[config.mk]
export PLATFORM = ihp-sg13g2
export DESIGN_NAME = ising_gibbs_engine
export DESIGN_NICKNAME = d
export VERILOG_FILES = /design/src/rtl/ising_gibbs_engine.sv
export SDC_FILE = /design/constraint.sdc
export NUM_CORES = 1
export LEC_CHECK = 0
export BUFFER_PORTS_ARGS = -buffer_cell sg13g2_buf_1
export CORE_MARGIN = 20
export CORE_UTILIZATION = 23
export CTS_CLUSTER_DIAMETER = 40
export DETAILED_ROUTE_END_ITERATION = 8
export PLACE_DENSITY = 0.45
export SLEW_MARGIN = 20
export SYNTH_ARGS = -nofsm -noshare
export SYNTH_HDL_FRONTEND = slang
export SYNTH_SLANG_ARGS = --single-unit
[constraint.sdc]
create_clock -name clk -period 7.4 [get_ports clk]
set_clock_uncertainty 0.15 [all_clocks]
set_input_delay 0.37 -clock clk [delete_from_list [all_inputs] [get_ports clk]]
set_output_delay 0.37 -clock clk [all_outputs]
set_load 0.02 [all_outputs]
[src/rtl/ising_gibbs_engine.sv]
// Sequential Gibbs sampler for an N-spin Ising model: one coupling term per cycle, spin set from sign(field + LFSR noise).
// Define ISING_ANNEAL_EN to increment the latched noise_shift at every sweep boundary (saturating at 15).
module ising_gibbs_engine #(
   parameter int          N          = 4,
   parameter int          DATABITS   = 16,
   parameter int          SWEEP_BITS = 8,
   parameter logic [15:0] LFSR_SEED  = 16'hACE1
) (
   input  logic                        clk,
   input  logic                        rst_n,
   input  logic                        cfg_we,
   input  logic [$clog2(N)-1:0]        cfg_row,
   input  logic [$clog2(N)-1:0]        cfg_col,
   input  logic signed [DATABITS-1:0]  cfg_data,
   input  logic                        spin_init_we,
   input  logic [N-1:0]                spin_init,
   input  logic                        start,
   input  logic [SWEEP_BITS-1:0]       num_sweeps,
   input  logic [3:0]                  noise_shift,
   output logic                        busy,
   output logic                        done,
   output logic [N-1:0]                spins,
   output logic [DATABITS*N-1:0]       field_output
);

   localparam int IW = $clog2(N);
   localparam int AW = DATABITS + IW + 1;
   localparam int SW = ((AW > 16) ? AW : 16) + 1;
   localparam logic signed [AW-1:0] FMAX = {{(IW+2){1'b0}}, {(DATABITS-1){1'b1}}};
   localparam logic signed [AW-1:0] FMIN = {{(IW+2){1'b1}}, {(DATABITS-1){1'b0}}};

   typedef enum logic [1:0] {S_IDLE, S_ACCUM, S_UPDATE, S_DONE} state_t;

   state_t                      state_q, state_d;
   logic signed [DATABITS-1:0]  j_q [N][N];
   logic signed [DATABITS-1:0]  j_d [N][N];
   logic signed [DATABITS-1:0]  field_q [N];
   logic signed [DATABITS-1:0]  field_d [N];
   logic [N-1:0]                spins_q, spins_d;
   logic [15:0]                 lfsr_q, lfsr_d;
   logic [IW-1:0]               i_q, i_d, col_q, col_d;
   logic signed [AW-1:0]        acc_q, acc_d;
   logic [SWEEP_BITS-1:0]       sweep_q, sweep_d, nsw_q, nsw_d;
   logic [3:0]                  shift_q, shift_d;
   logic                        done_q, done_d;

   logic                        idle_ok;
   logic signed [DATABITS-1:0]  j_sel;
   logic signed [AW-1:0]        j_ext, term;
   logic signed [15:0]          noise16;
   logic signed [SW-1:0]        sum_w;
   logic signed [DATABITS-1:0]  field_sat;
   logic [SWEEP_BITS-1:0]       sweep_inc;
   logic                        lfsr_fb;

   // The done cycle sits in IDLE, so host requests are still refused until it has passed.
   assign idle_ok = (state_q == S_IDLE) && !done_q;

   always_comb begin
      j_sel     = j_q[i_q][col_q];
      j_ext     = {{(AW-DATABITS){j_sel[DATABITS-1]}}, j_sel};
      term      = (col_q == i_q) ? '0 : (spins_q[col_q] ? j_ext : -j_ext);
      noise16   = $signed(lfsr_q) >>> shift_q;
      sum_w     = {{(SW-AW){acc_q[AW-1]}}, acc_q} + {{(SW-16){noise16[15]}}, noise16};
      field_sat = (acc_q > FMAX) ? FMAX[DATABITS-1:0] :
                  (acc_q < FMIN) ? FMIN[DATABITS-1:0] : acc_q[DATABITS-1:0];
      sweep_inc = sweep_q + 1'b1;
      lfsr_fb   = lfsr_q[15] ^ lfsr_q[13] ^ lfsr_q[12] ^ lfsr_q[10];
   end

   // NOTE: every variable gets its hold value first, so no path through this block can infer a latch.
   always_comb begin
      state_d = state_q;
      j_d     = j_q;
      field_d = field_q;
      spins_d = spins_q;
      lfsr_d  = lfsr_q;
      i_d     = i_q;
      col_d   = col_q;
      acc_d   = acc_q;
      sweep_d = sweep_q;
      nsw_d   = nsw_q;
      shift_d = shift_q;
      done_d  = (state_q == S_DONE);

      unique case (state_q)
         S_IDLE: begin
            if (idle_ok) begin
               if (cfg_we && (int'(cfg_row) < N) && (int'(cfg_col) < N)) begin
                  j_d[cfg_row][cfg_col] = cfg_data;
               end
               if (spin_init_we) begin
                  spins_d = spin_init;
               end
               if (start) begin
                  nsw_d   = num_sweeps;
                  shift_d = noise_shift;
                  i_d     = '0;
                  col_d   = '0;
                  acc_d   = '0;
                  sweep_d = '0;
                  state_d = (num_sweeps == '0) ? S_DONE : S_ACCUM;
               end
            end
         end
         S_ACCUM: begin
            acc_d = acc_q + term;
            if (col_q == IW'(N-1)) begin
               col_d   = '0;
               state_d = S_UPDATE;
            end else begin
               col_d = col_q + 1'b1;
            end
         end
         S_UPDATE: begin
            spins_d[i_q] = (sum_w >= 0);
            field_d[i_q] = field_sat;
            lfsr_d       = {lfsr_q[14:0], lfsr_fb};
            acc_d        = '0;
            state_d      = S_ACCUM;
            if (i_q == IW'(N-1)) begin
               i_d     = '0;
               sweep_d = sweep_inc;
`ifdef ISING_ANNEAL_EN
               shift_d = (shift_q == 4'd15) ? shift_q : shift_q + 4'd1;
`else
               shift_d = shift_q;
`endif
               if (sweep_inc == nsw_q) begin
                  state_d = S_DONE;
               end
            end else begin
               i_d = i_q + 1'b1;
            end
         end
         S_DONE: begin
            state_d = S_IDLE;
         end
         default: begin
            state_d = S_IDLE;
         end
      endcase
   end

   // NOTE: sequential state uses non-blocking assignments so every flop samples pre-edge values.
   always_ff @(posedge clk or negedge rst_n) begin
      if (!rst_n) begin
         state_q <= S_IDLE;
         // NOTE: the coupling matrix is reset as registers because the run must start from J = 0 after reset.
         for (int r = 0; r < N; r++) begin
            for (int c = 0; c < N; c++) begin
               j_q[r][c] <= '0;
            end
            field_q[r] <= '0;
         end
         spins_q <= '0;
         lfsr_q  <= LFSR_SEED;
         i_q     <= '0;
         col_q   <= '0;
         acc_q   <= '0;
         sweep_q <= '0;
         nsw_q   <= '0;
         shift_q <= '0;
         done_q  <= 1'b0;
      end else begin
         state_q <= state_d;
         j_q     <= j_d;
         field_q <= field_d;
         spins_q <= spins_d;
         lfsr_q  <= lfsr_d;
         i_q     <= i_d;
         col_q   <= col_d;
         acc_q   <= acc_d;
         sweep_q <= sweep_d;
         nsw_q   <= nsw_d;
         shift_q <= shift_d;
         done_q  <= done_d;
      end
   end

   assign busy  = (state_q != S_IDLE) || done_q;
   assign done  = done_q;
   assign spins = spins_q;

   for (genvar g = 0; g < N; g++) begin : g_field
      assign field_output[DATABITS*g +: DATABITS] = field_q[g];
   end

endmodule

==> qor.txt, run 1 <==
Initial antenna violation count = 2
CP max stage cell = buf_1
Setup Crit Path Kind = reg -> reg
Via count = 13800
Status = finished, violations left
Max-Cap Viols = 0
Most frequent cells in the layout = 386 x dfrbpq_1, 320 x buf_1, 301 x mux2_1
Total track usage = 5.53%
Register area share after synthesis = 52.1%
Synth warn = 1
CTS Buffer Depth = 3
R2R depth = 18
Final net count = 1990
Die footprint = 191000 µm²
Most common cell after layout, fill and taps aside = dfrbpq_1
Avg Cell Area, Syn = 21.0 µm²
Final std cells w/o fill = 2022
FF-to-FF End = acc_q[17]
Initial drt markers = 642
Rows = 104
Post-CTS sizing = 0
Post-route cell area = 42700 µm²
Vias in the first global route = 14800
Detailed placement HPWL = 61100 µm
IO buf count = 110
Critical path endpoint category = register
Fill count = 10200
DR pass1 iterations = 4
Post-CTS Setup Inserts = 0
Post-place setup slack = 3.02 ns
Die outline height = 437 µm
Syn-to-layout area delta = 17.4%
Fin. Hold Viols = 0
Failing checks = max-fanout violations
Max-fanout violation count = 1
CP max stage delay = 0.39 ns
Worst Tran Pin Value = 0.926 ns
Placed Area = 36700 µm²
Clk pwr share = 30.0%
Critical path peak fanout = 8
Final Slew Violations = 0
Logic pwr share = 29.7%
Hold Path Cell Cnt = 2
Number of H-tree levels = 4
Hold crit path type = in -> reg
Arr. time, crit path = 4.47 ns
Setup Viol. Count Final = 0
Worst Hold End = shift_q[2]
Power Density = 261 nW/µm²
Antenna viol nets, final = 0
Switching power total = 3.05 mW
Seq cells post-synth = 386
Antenna cells = 0
Syn Inst Count = 1727
FMAX = 227 MHz
Total negative slack = 0 ns
Vias per cell = 6.83
DRC = 0
Tap Cells = 0
Post-route setup slack = 3.00 ns
Critical Path Most Common Cell = buf_1
Largest net degree at the start of global routing = 17
Die X = 437 µm
Wirelength, routed = 81500 µm
Crit-path cells = buf_1, buf_1, buf_1, mux4_1, a22oi_1, nand2_1, o21ai_1, mux2_1, nor2_1, or4_1, nand3_1, o21ai_1, a221oi_1, nor4_2, or3_1, nand3b_1, and4_1, or3_1
VDD IR max = 4.01 mV
Critical R2R Launch = i_q[0]
Startpoint types = register
Worst-skew pair later-pin latency = 0.34 ns
Setup slack, reg-to-reg = 3.00 ns
Post-Syn Area = 36300 µm²
Root Driver = buf_16
Reg power frac = 40.2%
P_int = 8.09 mW
Inst Count DP = 1838
Initial core utilization = 23.3%
WL/cell = 40.3 µm
Max-slew headroom at the worst pin = 63.1%
Gpl congestion = 0.473
Leak Pwr = 7410 nW
Post-synth top flop = dfrbpq_1
Core area = 156000 µm²
Sw frac = 27.3%
Final period util = 59.4%
Required @ worst endpoint = 7.47 ns
Clk slew on worst S/H paths = 0.02 ns
Period minus WS final = 4.40 ns
Congestion Overflow GR = 0
# IOs = 111
CTS tree = done
First-pass GRT wire length = 120000 µm
TritonCTS buffer count = 105
Syn Nets = 1768
Final core utilization = 27.3%
Unrepaired setup endpoints after global routing = false
# clock sinks = 386
Synth cell types = 36
Share of cells above drive strength 1 = 8.26%
Hold wc startpoint = noise_shift[2]
## flip-flops by register name (all words and copies together), names as in the netlist
name          cells
acc_q            19
lfsr_q           16
field_output     64
col_q             2
state_q           2
i_q               2
done              1
sweep_q           8
j_q             256
shift_q           4
spins             4
nsw_q             8
## logic make-up after synthesis
logic type | after synthesis | share of synthesized area (%)
AO/OA/AOI/OAI | 294 | 7.80
flip-flops | 386 | 52.1
buffers and inverters | 259 | 6.22
AND/OR/NAND/NOR | 373 | 8.94
XOR/XNOR | 31 | 1.24
multiplexers | 384 | 23.7
## cell type report
type	count	area, µm²	share of cell area [%]
Sequential cell	386	18900	44.3
Multi-Input combinational cell	1082	15200	35.5
Clock buffer	128	5570	13.0
Timing Repair Buffer	324	2390	5.60
Clock inverter	52	370	0.868
Inverter	50	272	0.638
## synthesized netlist by cell type, types with 21 or more instances
library cell | number | share of area [%]
a21oi_1 | 102 | 2.5
a22oi_1 | 27 | 0.81
buf_1 | 169 | 3.4
dfrbpq_1 | 386 | 52
inv_1 | 50 | 0.75
mux2_1 | 301 | 15
mux4_1 | 83 | 8.7
nand2_1 | 110 | 2.2
nand3_1 | 23 | 0.57
nor2_1 | 96 | 1.9
o21ai_1 | 139 | 3.5
xnor2_1 | 21 | 0.84
## worst max-delay path, delay by kind of cell (launching register included)
family | cells | cell delay [ns]
mux | 2 | 0.57
flops | 1 | 0.27
buf+inv | 3 | 0.98
compound gates | 4 | 0.77
simple gates | 9 | 1.53
## worst max path at each step
stage	startpoint	end	slack [ns]	cells after the start
final	i_q[0]	acc_q[17]	3.00	18
after floorplan	col_q[1]	acc_q[17]	4.17	24
after global placement	i_q[0]	acc_q[17]	3.13	19
after global routing	i_q[0]	acc_q[17]	2.68	18
after CTS	i_q[0]	acc_q[17]	3.03	18
after detailed placement	i_q[0]	acc_q[17]	3.02	18
## metal layers
layer	track usage, %	vias up	wire, µm
Metal5	0	-	39
Metal4	0.0874	4	1120
Metal3	9.90	163	40500
Metal2	12.3	6603	39800
Metal1	-	7031	-
## per-stage QoR
stage                     power [mW]  hold slack, ns
after floorplan                 7.09           0.119
after global placement          7.79           0.121
after detailed placement        7.83           0.125
after CTS                       11.2         0.00117
after global routing            11.7         0.00356
final                           11.1          0.0839
## repair_timing
| item | in CTS | in global routing |
|---|---|---|
| hold buffers | 0 | 4 |
| hold endpoints to repair | 0 | 4 |
| setup endpoints to repair | 0 | 0 |
## power by group through the flow
stage	registers [mW]	clock network, mW	logic [mW]
3_3_place_gp	4.50	0	3.29
3_5_place_dp	4.51	0	3.32
2_1_floorplan	4.40	0	2.69
4_1_cts	4.49	3.37	3.34
5_1_grt	4.56	3.46	3.65
6_report	4.48	3.35	3.31
Power figures use the tool's default switching activity.
==> inputs of run 2 (changes only) <==
--- a/config.mk
+++ b/config.mk
@@ -10,7 +10,7 @@
 export CORE_UTILIZATION = 23
 export CTS_CLUSTER_DIAMETER = 40
 export DETAILED_ROUTE_END_ITERATION = 8
-export PLACE_DENSITY = 0.45
+export PLACE_DENSITY = 0.47
 export SLEW_MARGIN = 20
 export SYNTH_ARGS = -nofsm -noshare
 export SYNTH_HDL_FRONTEND = slang
==> constraint.sdc (replaced) <==
create_clock -name clk -period 4 [get_ports clk]
set_clock_uncertainty 0.15 [all_clocks]
set_input_delay 0.2 -clock clk [delete_from_list [all_inputs] [get_ports clk]]
set_output_delay 0.2 -clock clk [all_outputs]
set_load 0.02 [all_outputs]
==> qor.txt, run 2 (synthesized netlist as in run 1, its figures left out) <==
Status = finished, violations left
Failing checks = max-fanout violations
Switching power total = 5.76 mW
Leak Pwr = 7370 nW
Largest Register = j_q
Final Slew Violations = 0
Final hold slack = 0.0523 ns
Wl on Metal2 = 41100 µm
Root Driver = buf_16
Initial core utilization = 23.3%
Sw frac = 27.4%
Vias per cell = 6.84
Die X = 437 µm
Total track usage = 5.50%
Die footprint = 191000 µm²
Required @ worst endpoint = 4.06 ns
Post-route setup slack = 0.300 ns
TritonCTS buffer count = 99
DR pass1 iterations = 5
Via count = 14200
VDD IR max = 8.94 mV
Wirelength, routed = 82200 µm
IO buf count = 110
Setup Crit Path Kind = reg -> reg
Setup Viol. Count Final = 0
Inst Count DP = 1864
Final period util = 92.5%
Placed Area = 37000 µm²
Worst Tran Pin Value = 0.774 ns
Startpoint types = register
Detailed placement HPWL = 62200 µm
Total negative slack = 0 ns
Power Density = 482 nW/µm²
P_int = 15.3 mW
Total Power = 21.0 mW
Routed length on Metal4 = 1270 µm
Fin. Hold Viols = 0
# IOs = 111
Syn-to-layout area delta = 20.2%
FMAX = 270 MHz
Arr. time, crit path = 3.76 ns
Final std cells w/o fill = 2068
Critical path endpoint category = register
Clk slew on worst S/H paths = 0.02 ns
First-pass GRT wire length = 121000 µm
Critical path peak fanout = 8
Unrepaired setup endpoints after global routing = false
Reg power frac = 39.6%
Gpl congestion = 0.470
Max FFs per register = 256
Most frequent cells in the layout = 385 x dfrbpq_1, 321 x buf_1, 301 x mux2_1
Post-place setup slack = 0.204 ns
Antenna viol nets, final = 0
Vias in the first global route = 15300
Fill count = 10100
Rows = 104
Final core utilization = 28.0%
Initial antenna violation count = 0
Most common cell after layout, fill and taps aside = dfrbpq_1
CTS tree = done
Max-Cap Viols = 0
WL/cell = 39.7 µm
Max-fanout violation count = 1
Logic pwr share = 29.7%
Final net count = 2038
Tap Cells = 0
Core area = 156000 µm²
Antenna cells = 0
# clock sinks = 386
Period minus WS final = 3.70 ns
Worst-skew pair later-pin latency = 0.33 ns
Largest net degree at the start of global routing = 17
Congestion Overflow GR = 0
Share of cells above drive strength 1 = 9.53%
WL Metal3 = 39800 µm
Die outline height = 437 µm
Number of H-tree levels = 4
Initial drt markers = 607
Post-route cell area = 43700 µm²
Clk pwr share = 30.7%
CTS Buffer Depth = 3
DRC = 0
Max-slew headroom at the worst pin = 69.1%
Hold crit path type = in -> reg
[run 2: changes by cell type in the layout (fill, tap and decap cells not counted), moves of 3 or more]
cell,change
dlygate4sd3_1,+27
inv_4,+4
buf_2,+18
buf_16,+6
buf_8,+6
inv_1,-11
buf_4,+3
inv_2,-8
[run 2: worst max-delay path: stages, from the launching register on]
cell and delay [ns]:
dfrbpq_1 0.29, buf_8 0.16, buf_8 0.11, buf_2 0.22
mux4_1 0.28, mux4_1 0.29, nor3_1 0.22, nand3_1 0.16
nand4_1 0.09, buf_4 0.11, a21oi_1 0.09, a221oi_1 0.25
nand2_1 0.10, o21ai_1 0.11, a221oi_1 0.16, nor4_2 0.21
or3_1 0.18, nand3b_1 0.12, and4_1 0.12, or3_1 0.14
[run 2: final cells by class]
cell class              count  area, µm²  area share (%)
multi-input cells        1082      15200            34.7
clock buffers             135       5860            13.4
inverters                  50        272           0.623
repair buffers            378       3160            7.24
flip-flops and latches    386      18900            43.3
clock inverters            37        296           0.677
[run 2: routing by layer]
metal / track usage (%) / vias to the layer above / share of wire (%)
Metal4: 0.107 / 2 / 1.5
Metal5: 0 / - / 0.015
Metal3: 9.65 / 159 / 48
Metal1: - / 7116 / -
Metal2: 12.5 / 6876 / 50
[run 2: what timing repair did]
item | 4_1_cts | 5_1_grt
setup endpoints to repair | 0 | 4
endpoints found under the hold margin | 54 | 0
hold buffers | 31 | 0
setup buffers | 0 | 1
gates resized for setup | 0 | 2
[run 2: path summary, 6_finish.rpt]
kind	start	to	slack, ns	cells past startpoint
max	i_q[0]	acc_q[17]	0.30	19
min in group asynchronous	rst_n	acc_q[0]	0.30	2
min	cfg_data[3]	j_q[131]	0.05	2
min reg2reg	field_output[61]	field_output[61]	0.13	2
max reg2reg	i_q[0]	acc_q[17]	0.30	19
max in group asynchronous	rst_n	j_q[189]	2.46	6
[run 2: power by group through the flow]
stage          sequential [mW]  combinational, mW  clock, mW
4_1_cts                   8.34               6.23       6.49
3_5_place_dp              8.37               6.16          0
3_3_place_gp              8.35               6.12          0
2_1_floorplan             8.13               4.98          0
5_1_grt                   8.47               6.83       6.66
6_report                  8.33               6.24       6.46
==> inputs of run 3 (changes only) <==
--- a/config.mk
+++ b/config.mk
@@ -6,11 +6,14 @@
 export NUM_CORES = 1
 export LEC_CHECK = 0
 export BUFFER_PORTS_ARGS = -buffer_cell sg13g2_buf_1
+export CELL_PAD_IN_SITES_DETAIL_PLACEMENT = 1
+export CELL_PAD_IN_SITES_GLOBAL_PLACEMENT = 2
 export CORE_MARGIN = 20
 export CORE_UTILIZATION = 23
 export CTS_CLUSTER_DIAMETER = 40
 export DETAILED_ROUTE_END_ITERATION = 8
-export PLACE_DENSITY = 0.47
+export PLACE_DENSITY = 0.57
+export RECOVER_POWER = 100
 export SLEW_MARGIN = 20
 export SYNTH_ARGS = -nofsm -noshare
 export SYNTH_HDL_FRONTEND = slang
==> qor.txt, run 3 (synthesized netlist as in run 1, its figures left out) <==
Unrepaired setup endpoints after global routing = false
Required @ worst endpoint = 4.09 ns
VDD IR max = 6.47 mV
Logic pwr share = 30.2%
Via count = 14300
Startpoint types = register
Post-CTS sizing = 0
Syn-to-layout area delta = 19.9%
Fin. Hold Viols = 0
IO buf count = 110
Max-slew headroom at the worst pin = 70.3%
Setup Crit Path Kind = reg -> reg
TritonCTS buffer count = 100
WL/cell = 41.9 µm
Leak Pwr = 7220 nW
FMAX = 266 MHz
Max-fanout violation count = 1
Switching power total = 5.83 mW
Status = finished, violations left
Arr. time, crit path = 3.86 ns
Initial core utilization = 23.3%
# clock sinks = 386
Antenna viol nets, final = 0
Setup Viol. Count Final = 0
Final core utilization = 27.9%
Power Density = 482 nW/µm²
P_int = 15.1 mW
Routed length on Metal4 = 707 µm
Vias in the first global route = 15700
Detailed placement HPWL = 67000 µm
Final period util = 94.1%
DRC = 0
CTS tree = done
Inst Count DP = 1866
Total track usage = 5.90%
Post-route setup slack = 0.235 ns
Rows = 104
Worst Tran Pin Value = 0.744 ns
Most frequent cells in the layout = 386 x dfrbpq_1, 335 x buf_1, 301 x mux2_1
Antenna cells = 0
Die outline height = 437 µm
Critical path peak fanout = 8
Tap Cells = 0
Post-CTS Setup Inserts = 0
Final Slew Violations = 0
Most common cell after layout, fill and taps aside = dfrbpq_1
# IOs = 111
WL Metal3 = 41100 µm
Sw frac = 27.8%
Clk pwr share = 30.1%
Post-place setup slack = 0.152 ns
Initial drt markers = 501
Clk slew on worst S/H paths = 0.02 ns
Wl on Metal2 = 45000 µm
Worst-skew pair later-pin latency = 0.36 ns
DR pass1 iterations = 4
Critical path endpoint category = register
Wirelength, routed = 86900 µm
Final hold slack = 0.112 ns
Core area = 156000 µm²
CTS Buffer Depth = 3
Failing checks = max-fanout violations
Largest net degree at the start of global routing = 17
Total Power = 21.0 mW
Congestion Overflow GR = 0
Die footprint = 191000 µm²
Post-route cell area = 43500 µm²
Root Driver = buf_16
Total negative slack = 0 ns
Vias per cell = 6.89
Final net count = 2044
Max FFs per register = 256
Largest Register = j_q
Hold crit path type = in -> reg
Placed Area = 37000 µm²
Final std cells w/o fill = 2075
Die X = 437 µm
Gpl congestion = 0.467
Max-Cap Viols = 0
Setup slack, reg-to-reg = 0.23 ns
First-pass GRT wire length = 128000 µm
Reg power frac = 39.8%
Period minus WS final = 3.77 ns
Share of cells above drive strength 1 = 8.67%
Initial antenna violation count = 0
Number of H-tree levels = 4
-- run 3: timing repair --
item,4_1_cts,5_1_grt
endpoints found under the hold margin,58,9
setup endpoints to repair,0,1
hold buffers,33,2
-- run 3: critical path, cell delays in order (launching register included) --
cell and delay (ns):
dfrbpq_1 0.33, buf_8 0.16, buf_1 0.26, mux4_1 0.23
a22oi_1 0.12, nand4_1 0.30, or3_1 0.22, mux2_1 0.19
nand4_1 0.08, nand4_1 0.22, a221oi_1 0.25, nand2_1 0.10
o21ai_1 0.11, a221oi_1 0.16, nor4_2 0.21, or3_1 0.19
nand3b_1 0.13, and4_1 0.12, or3_1 0.13
-- run 3: worst paths after layout --
check / startpoint / endpoint / cells past startpoint
worst max-delay path: i_q[1] / acc_q[17] / 18
max in group asynchronous: rst_n / nsw_q[2] / 7
worst max register to register: i_q[1] / acc_q[17] / 18
min in group asynchronous: rst_n / j_q[248] / 2
worst min-delay path: cfg_col[0] / j_q[47] / 4
worst min register to register: field_output[56] / field_output[56] / 2
-- run 3: final cells by class --
| class | instances | area, µm² |
|---|---|---|
| clock inverter | 42 | 305 |
| multi-input combinational | 1082 | 15200 |
| timing repair buffer | 383 | 3190 |
| clock buffer | 132 | 5700 |
| inverter | 50 | 272 |
| fill | 10700 | 113000 |
| sequential | 386 | 18900 |
-- run 3: power groups by stage --
| stage | combinational [mW] | sequential, mW | clock [mW] |
|---|---|---|---|
| 3_5_place_dp | 6.37 | 8.39 | 0 |
| 6_report | 6.34 | 8.34 | 6.31 |
| 2_1_floorplan | 4.98 | 8.13 | 0 |
| 4_1_cts | 6.44 | 8.36 | 6.34 |
| 5_1_grt | 7.02 | 8.50 | 6.53 |
| 3_3_place_gp | 6.28 | 8.39 | 0 |
-- run 3: routing by layer --
| layer | vias up | GRT usage, % | part of all wire [%] |
|---|---|---|---|
| Metal4 | 3 | 0 | 0.81 |
| Metal2 | 7041 | 13.9 | 52 |
| Metal1 | 7147 | - | - |
| Metal5 | - | 0 | 0.053 |
| Metal3 | 109 | 10.0 | 47 |
